<file path="config.mk">
export PLATFORM = asap7
export DESIGN_NAME = lzc_norm_pipe
export DESIGN_NICKNAME = d
export VERILOG_FILES = /design/src/rtl/fpu_norm_pkg.sv /design/src/rtl/lzc_tree.sv /design/src/rtl/lzc_norm_pipe.sv
export SDC_FILE = /design/constraint.sdc
export NUM_CORES = 1
export LEC_CHECK = 0
export BUFFER_PORTS_ARGS = -buffer_cell BUFx4_ASAP7_75t_R
export CORE_MARGIN = 1
export CORE_UTILIZATION = 56
export CORNER = BC
export CTS_BUF_LIST = BUFx4_ASAP7_75t_R BUFx8_ASAP7_75t_R
export CTS_CLUSTER_SIZE = 40
export DETAILED_ROUTE_END_ITERATION = 8
export PLACE_DENSITY = 0.79
export SYNTH_ARGS = -nofsm -noshare
export SYNTH_HDL_FRONTEND = slang
export SYNTH_SLANG_ARGS = --single-unit
</file>
<file path="constraint.sdc">
# times in ps, capacitances in fF
create_clock -name clk -period 330 [get_ports clk]
set_input_delay 66 -clock clk [delete_from_list [all_inputs] [get_ports clk]]
set_output_delay 66 -clock clk [all_outputs]
set_load 2 [all_outputs]
</file>
<file path="src/rtl/fpu_norm_pkg.sv">
// +----------------------------------------------------------------------------+
// | fpu_norm_pkg                                                               |
// | Shared types and width helpers for the FPU normalisation datapath.         |
// | Revision: 1.0                                                              |
// +----------------------------------------------------------------------------+
`default_nettype none

package fpu_norm_pkg;

  typedef enum logic {
    NORM_LZ = 1'b0,
    NORM_LS = 1'b1
  } norm_mode_e;

  // Count width able to hold the value WIDTH itself (all-zero LZ result).
  function automatic int calc_cnt_w(input int width);
    return $clog2(width) + 1;
  endfunction

endpackage

`default_nettype wire

</file>
<file path="src/rtl/lzc_tree.sv">
// +----------------------------------------------------------------------------+
// | lzc_tree                                                                   |
// | Combinational recursive leading-zero counter built from 4-bit leaves.      |
// | Revision: 1.0                                                              |
// +----------------------------------------------------------------------------+
`default_nettype none

module lzc_tree #(
  parameter int WIDTH = 16
) (
  input  logic [WIDTH-1:0]         data,
  output logic [$clog2(WIDTH)-1:0] count,
  output logic                     all_zero
);

  localparam int CW = $clog2(WIDTH);

  if (WIDTH == 4) begin : g_leaf
    assign all_zero = (data == 4'b0000);
    assign count    = data[3] ? CW'(0) :
                      data[2] ? CW'(1) :
                      data[1] ? CW'(2) : CW'(3);
  end else begin : g_node
    localparam int HALF = WIDTH / 2;

    logic [CW-2:0] w_hi_cnt;
    logic [CW-2:0] w_lo_cnt;
    logic          w_hi_zero;
    logic          w_lo_zero;

    lzc_tree #(.WIDTH(HALF)) u_hi (
      .data     (data[WIDTH-1:HALF]),
      .count    (w_hi_cnt),
      .all_zero (w_hi_zero)
    );

    lzc_tree #(.WIDTH(HALF)) u_lo (
      .data     (data[HALF-1:0]),
      .count    (w_lo_cnt),
      .all_zero (w_lo_zero)
    );

    // An empty upper half contributes HALF zeros plus the lower half's count.
    assign count    = w_hi_zero ? {1'b1, w_lo_cnt} : {1'b0, w_hi_cnt};
    assign all_zero = w_hi_zero & w_lo_zero;
  end

endmodule

`default_nettype wire

</file>
<file path="src/rtl/lzc_norm_pipe.sv">
// +----------------------------------------------------------------------------+
// | lzc_norm_pipe                                                              |
// | Two-stage leading-zero / leading-sign counter and normaliser, valid/ready. |
// | Revision: 1.0                                                              |
// +----------------------------------------------------------------------------+
`default_nettype none

module lzc_norm_pipe
  import fpu_norm_pkg::*;
#(
  parameter int  WIDTH = 16,
  parameter int  TAG_W = 4,
  localparam int CNT_W = calc_cnt_w(WIDTH)
) (
  input  logic                    clk,
  input  logic                    rst_n,
  input  logic                    in_valid,
  output logic                    in_ready,
  input  logic [WIDTH-1:0]        in_data,
  input  fpu_norm_pkg::norm_mode_e in_mode,
  input  logic [TAG_W-1:0]        in_tag,
  output logic                    out_valid,
  input  logic                    out_ready,
  output logic [WIDTH-1:0]        out_data,
  output logic [CNT_W-1:0]        out_count,
  output logic                    out_zero,
  output logic [TAG_W-1:0]        out_tag
);

  localparam int SHIFT_LVLS = $clog2(WIDTH);

  logic                  r_s1_valid;
  logic [WIDTH-1:0]      r_s1_data;
  logic [CNT_W-1:0]      r_s1_count;
  logic                  r_s1_zero;
  logic [TAG_W-1:0]      r_s1_tag;

  logic                  r_s2_valid;
  logic [WIDTH-1:0]      r_s2_data;
  logic [CNT_W-1:0]      r_s2_count;
  logic                  r_s2_zero;
  logic [TAG_W-1:0]      r_s2_tag;

  logic                  w_s1_load;
  logic                  w_s2_load;
  logic [WIDTH-2:0]      w_flip;
  logic [WIDTH-1:0]      w_tree_in;
  logic [CNT_W-2:0]      w_tree_cnt;
  logic                  w_tree_zero;
  logic [CNT_W-1:0]      w_count;
  logic [WIDTH-1:0]      w_shift [0:SHIFT_LVLS];

  assign w_s2_load = ~r_s2_valid | out_ready;
  assign w_s1_load = ~r_s1_valid | w_s2_load;
  assign in_ready  = w_s1_load;

  // Sign-count reduces to a zero-count of (x ^ sign) past the MSB; the padded
  // 1 caps the result at WIDTH-1 for all-zero and all-one operands.
  assign w_flip    = in_data[WIDTH-2:0] ^ {(WIDTH-1){in_data[WIDTH-1]}};
  assign w_tree_in = (in_mode == NORM_LS) ? {w_flip, 1'b1} : in_data;

  lzc_tree #(.WIDTH(WIDTH)) u_lzc (
    .data     (w_tree_in),
    .count    (w_tree_cnt),
    .all_zero (w_tree_zero)
  );

  assign w_count = w_tree_zero ? CNT_W'(WIDTH) : {1'b0, w_tree_cnt};

  // Count of WIDTH only occurs for a zero operand, so the low bits suffice.
  assign w_shift[0] = r_s1_data;
  for (genvar i = 0; i < SHIFT_LVLS; i++) begin : g_shift
    assign w_shift[i+1] = r_s1_count[i] ? (w_shift[i] << (1 << i)) : w_shift[i];
  end

  always_ff @(posedge clk or negedge rst_n) begin
    if (!rst_n) begin
      r_s1_valid <= 1'b0;
      r_s1_data  <= '0;
      r_s1_count <= '0;
      r_s1_zero  <= 1'b0;
      r_s1_tag   <= '0;
      r_s2_valid <= 1'b0;
      r_s2_data  <= '0;
      r_s2_count <= '0;
      r_s2_zero  <= 1'b0;
      r_s2_tag   <= '0;
    end else begin
      if (w_s1_load) begin
        r_s1_valid <= in_valid;
        if (in_valid) begin
          r_s1_data  <= in_data;
          r_s1_count <= w_count;
          r_s1_zero  <= (in_data == '0);
          r_s1_tag   <= in_tag;
        end
      end
      if (w_s2_load) begin
        r_s2_valid <= r_s1_valid;
        if (r_s1_valid) begin
          r_s2_data  <= w_shift[SHIFT_LVLS];
          r_s2_count <= r_s1_count;
          r_s2_zero  <= r_s1_zero;
          r_s2_tag   <= r_s1_tag;
        end
      end
    end
  end

  assign out_valid = r_s2_valid;
  assign out_data  = r_s2_data;
  assign out_count = r_s2_count;
  assign out_zero  = r_s2_zero;
  assign out_tag   = r_s2_tag;

endmodule

`default_nettype wire

</file>
==> impl_metrics.ini, run 1 <==
[placement]
detailed_place_hpwl_um = 705
placed_cells = 540
dpl_cell_area_um2 = 58.8
place.gp.congestion = 0.553
io_buffers = 52

[critical_path]
crit_start = r_s1_valid$_DFFE_PN0P_
path_delay_family = flip-flops
worstPathRequired_ps = 264
reg2reg_to = out_data[13]$_DFFE_PN0P_
cp_num_buf_inv = 1
worstSetupEndpoint = in_ready
rr_startpoint = r_s1_count[0]$_DFFE_PN0P_
critical_path.max_stage_delay_ps = 64
cp_max_fo = 11
endpoint_kind = primary output
worstPathArrival_ps = 190
r2r_cells = 6
start_kind = register
cp_num_cells = 2
path_cells = OR3x1, BUFx4
rrSetupSlack_ps = 104
crit_slowest_cell = DFFASRHQNx1
critPathKind = register to primary output

[finish]
antenna_cells = 0
nFillCells = 524
syn2layout_area_growth_pct = 15.7
nets = 502
multi_input_area_um2 = 26.0
seq_area_um2 = 20.5
design_area_um2 = 59.5
final_cells = 548
drive_gt1_share_pct = 28.2
finish.utilization_pct = 65.9

[job]
maxCapViolCount = 0

[yosys]
syn_area_um2 = 51.5
synth_cell_type_count = 33
synth_common_cells = DFFASRHQNx1 (54), AO21x1 (51), INVx1 (49)
avgSynthCellArea_um2 = 0.131
yosys.area.top_type_share_pct = 39.8
synth_top_cell_by_area = DFFASRHQNx1
synth_cells = 393
post-synth-top-count-cell = DFFASRHQNx1
ys_async_sr_fraction_pct = 100
synth_seq_cells = 54
netlist_top_cells_area = DFFASRHQNx1 (40%), AO21x1 (8.7%), NOR2x1 (4.8%), OA21x2 (4.4%), INVx1 (4.2%)
synth_flop_cell = DFFASRHQNx1
seq_area_frac_synth_pct = 39.8
yosysWarnings = 1

[clock_tree]
cts_buffers = 5
clkSlewWorstSetupHoldPaths_ps = 23
cts_hold_buf = 0
cts_tree = done
htree_levels = 2
cts-root-buf = BUFx4
cts_setup_buffers = 0
cts.repair.resized = 0
clock_latency_ps = 44
cts_max_path_buffers = 2
clkSinkCount = 54

[timing]
timing.final.max_slew_violations = 0
final.setup.tns_ps = 0
fmax_mhz = 3910
maxSlewHeadroom_pct = 64.6
period_minus_slack_ps = 256
rsz0062_at_grt = no
tightest_slew_ps = 113
clock_skew_ps = 3.05
finalSetupViolations = 0
hold_viol = 0
finalCritPeriodShare_pct = 77.5

[power]
ir_drop_mv = 3.01
fin_total_pwr_mw = 0.751
powerDensity_nw_per_um2 = 12600
p_leak_nw = 28.5

[global_routing]
grt_pass1_wl_mm = 1.52
grt_usage_pct = 8.42
grt_max_degree = 55
grt_pass1_vias = 3300
overflow = 0

[floorplanning]
coreArea_um2 = 90.3
dieHeight_um = 11.6
ioPinCount = 53
rows = 35
initial_utilization_pct = 57.0
dieWidth_um = 11.6
design.die.area_um2 = 134

[route]
drtIter0Drc = 87
wire_per_inst_um = 1.65
drt-vias-per-instance = 6.74
wl_um = 905
drc = 0
vias = 3696
antenna_left = 0
dr.pass1.iters = 4

[worst_hold_path]
hold_class = input port to register

[status]
status = finished, final reports clean
-- layer usage --
metal	up-vias	global-route usage (%)	routed length (µm)
M7	-	0	0
M6	0	0	0
M5	0	2.22	23
M4	26	2.23	83
M3	202	17.3	460
M2	2000	19.4	337
M1	1468	-	-
-- how the worst min path moves through the flow --
stage / from / slack, ps / depth (start not counted) / end
detailed placement: r_s1_count[4]$_DFFE_PN0P_ / 39 / 1 / r_s1_count[4]$_DFFE_PN0P_
CTS: out_ready / 31 / 2 / out_valid$_DFFE_PN0P_
finish: out_ready / 32 / 2 / out_valid$_DFFE_PN0P_
global placement: out_data[6]$_DFFE_PN0P_ / 39 / 1 / out_data[6]$_DFFE_PN0P_
global route: out_ready / 30 / 2 / out_valid$_DFFE_PN0P_
floorplan: out_data[6]$_DFFE_PN0P_ / 37 / 1 / out_data[6]$_DFFE_PN0P_
-- registers in the layout, indices dropped and copies added, names as in the netlist --
name,flops
out_count,5
r_s1_zero,1
r_s1_tag,4
out_data,16
r_s1_data,16
out_zero,1
r_s1_valid,1
out_tag,4
r_s1_count,5
out_valid,1
-- power by group --
| group | internal, mW | switching [mW] | leakage [nW] |
|---|---|---|---|
| Clock | 0.0404 | 0.0774 | 0.495 |
| Combinational | 0.176 | 0.167 | 21.8 |
| Sequential | 0.263 | 0.0272 | 6.20 |
-- through the flow --
step / worst slack [ps] / hold slack (ps)
after floorplan: 110 / 37.4
after global placement: 84.9 / 38.7
after detailed placement: 83.1 / 39.5
after CTS: 73.6 / 30.6
after global routing: 68.7 / 29.9
final: 74.1 / 31.9
-- final cells by class --
cell class / instances / share of cell area, %
multi-input combinational: 255 / 43.7
sequential: 54 / 34.4
timing repair buffer: 57 / 9.65
tie: 54 / 3.97
inverter: 50 / 3.70
tap: 70 / 3.43
clock buffer: 5 / 0.857
clock inverter: 3 / 0.318
-- placed cells by master, fill, tap and decap left out, drive strengths merged, types with 3 or more instances in the layout --
cell type  synthesis  final
BUF               33     62
DFFASRHQN         54     54
TIEHI              1     54
INV               50     53
AO21              51     51
NOR2              28     28
AND2              24     24
OA21              22     22
OR3               21     21
NAND2             18     18
OA211             17     17
AND3              13     13
AO221             10     10
AOI21              8      8
AO22               7      7
NAND3              6      6
AND4               4      4
OR4                4      4
OAI21              3      3
OAI22              3      3
AOI22              3      3
AOI211             3      3
-- cells by family (layout without fill, tap and decap cells) --
kind of cell | Yosys count | in the layout | share of synthesized area [%]
other | 1 | 54 | 0.0850
buffers and inverters | 83 | 115 | 9.60
flip-flops | 54 | 54 | 39.8
AND/OR/NAND/NOR | 122 | 122 | 21.9
AO/OA/AOI/OAI | 133 | 133 | 28.6
(Power assumes the default switching activity.)
==> run 2: changes to the inputs <==
clock period = 259 ps   (was 330 ps; I/O delays follow)
==> run 2 against run 1 <==
Power rose by 31%. Critical path type unchanged. Final cell count up 0.55%. First-iteration DRC count is 47% higher. Critical path depth is 1 higher. Utilization increased by 0.55 points. Die area stayed put. Global-route usage rose by 0.19 points. Count of clock-buffer cells in the layout grew 1. Critical endpoint unchanged. Via count down 0.46%. Register-to-register slack worse by 57 ps.
==> impl_metrics.ini, run 2 (same netlist as run 1, synthesis figures left out) <==
[status]
status = finished, final reports clean

[finish]
design_area_um2 = 60.0
nets = 505
nFillCells = 533
layout_common_cells = BUFx4 (57), DFFASRHQNx1 (54), TIEHIx1 (54), AO21x1 (51), INVx1 (49)
drive_gt1_share_pct = 28.7
syn2layout_area_growth_pct = 16.6
seq_area_um2 = 20.5
multi_input_area_um2 = 26.0
antenna_cells = 0
final_common_cell = BUFx4

[timing]
hold_viol = 0
finalSetupViolations = 0
final.setup.tns_ps = 0
tightest_slew_ps = 109
finalCritPeriodShare_pct = 88.4
maxSlewHeadroom_pct = 66.1
fmax_mhz = 4370
clock_skew_ps = 3.43
timing.final.max_slew_violations = 0
period_minus_slack_ps = 229
rsz0062_at_grt = no

[clock_tree]
cts_tree = done
clkSinkCount = 54
cts_setup_buffers = 0
clock_latency_ps = 44
clkSlewWorstSetupHoldPaths_ps = 22
cts-root-buf = BUFx4
cts_buffers = 5
cts_max_path_buffers = 2
htree_levels = 2
cts.repair.resized = 0
cts_hold_buf = 0

[worst_hold_path]
hold_class = input port to register

[power]
p_int_mw = 0.631
sw_frac_of_total_pct = 35.7
pwr-share-comb_pct = 45.2
p_leak_nw = 28.9
pwr-share-seq_pct = 37.3
powerDensity_nw_per_um2 = 16400
ir_drop_mv = 4.18
clkPwrFrac_pct = 17.5
switching_power_mw = 0.351

[critical_path]
r2r_cells = 7
endpoint_kind = primary output
worstPathArrival_ps = 177
critPathKind = register to primary output
reg2reg_to = out_data[13]$_DFFE_PN0P_
path_cells = OR3x1, BUFx3, BUFx4
path_delay_family = flip-flops
cp_num_buf_inv = 2
worstSetupEndpoint = in_ready
cp_num_cells = 3
worstPathRequired_ps = 207
crit_start = out_valid$_DFFE_PN0P_
critical_path.max_stage_delay_ps = 56
rr_startpoint = r_s1_count[1]$_DFFE_PN0P_
start_kind = register
cp_max_fo = 9
rrSetupSlack_ps = 47
crit_slowest_cell = DFFASRHQNx1

[placement]
io_buffers = 52
place.gp.congestion = 0.544
dpl_cell_area_um2 = 59.2
detailed_place_hpwl_um = 718

[route]
wire_per_inst_um = 1.66
drt-m2-wl_um = 340
dr.pass1.iters = 4
drc = 0
wl_um = 917
drtIter0Drc = 128
m3WireLength_um = 482
drt-vias-per-instance = 6.68
antenna_left = 0
vias = 3679
route.m4.wl_um = 69

[floorplanning]
dieHeight_um = 11.6
coreArea_um2 = 90.3
dieWidth_um = 11.6
rows = 35
initial_utilization_pct = 57.0
ioPinCount = 53
design.die.area_um2 = 134

[global_routing]
grt_usage_pct = 8.61
grt_pass1_wl_mm = 1.56
grt_max_degree = 55
overflow = 0
grt_pass1_vias = 3385

[job]
maxCapViolCount = 0
[run 2: cell count changes in the layout (fill, tap and decap cells not counted), sizes merged]
cell  delta
INV      -1
BUF      +4
[run 2: worst min path at each step]
stage                            startpoint                        to  slack (ps)  cells after the start
finish                            out_ready     out_valid$_DFFE_PN0P_          17                      2
global placement    out_data[6]$_DFFE_PN0P_   out_data[6]$_DFFE_PN0P_          39                      1
floorplan                             rst_n  out_count[0]$_DFFE_PN0P_          35                      0
CTS                               out_ready     out_valid$_DFFE_PN0P_          15                      2
global route                      out_ready     out_valid$_DFFE_PN0P_          15                      2
detailed placement  out_data[6]$_DFFE_PN0P_   out_data[6]$_DFFE_PN0P_          39                      1
[run 2: layout make-up]
| cell class | count | area share, % |
|---|---|---|
| timing repair buffer | 60 | 10.1 |
| tie | 54 | 3.93 |
| clock inverter | 2 | 0.316 |
| clock buffer | 6 | 1.14 |
| inverter | 50 | 3.67 |
| multi-input combinational | 255 | 43.3 |
| sequential | 54 | 34.1 |
| tap | 70 | 3.40 |
[run 2: worst reg2reg max path, stage by stage, from the launching register on]
cell and delay (ps):
DFFASRHQNx1 41, BUFx3 34, INVx2 31, NAND2x1 17, OA21x2 19, AO21x1 17
AO22x1 21, AO222x2 19
[run 2: routing by layer]
layer,share of wire [%],up-vias,global-route usage [%]
M6,0,0,0
M7,0,-,0
M3,53,174,18.0
M2,37,2001,19.8
M5,2.6,0,2.31
M1,-,1474,-
M4,7.5,30,1.96
[run 2: per-stage QoR]
stage | setup slack, ps | std cells | hold WS [ps] | total power [mW] | util, %
CTS | 28.2 | 551 | 15.2 | 0.986 | 66.5
global route | 22.0 | 551 | 15.0 | 1.02 | 66.5
floorplan | 53.6 | 446 | 34.9 | 0.706 | -
global placement | 33.0 | 543 | 38.7 | 0.813 | 65.5
detailed placement | 31.0 | 543 | 39.0 | 0.818 | 65.5
finish | 30.0 | 551 | 16.9 | 0.982 | 66.5
[run 2: power groups by stage]
stage,sequential [mW],combinational [mW],clock (mW)
CTS,0.366,0.445,0.176
global placement,0.373,0.440,0
floorplan,0.371,0.336,0
finish,0.366,0.444,0.172
detailed placement,0.374,0.444,0
global route,0.370,0.465,0.183
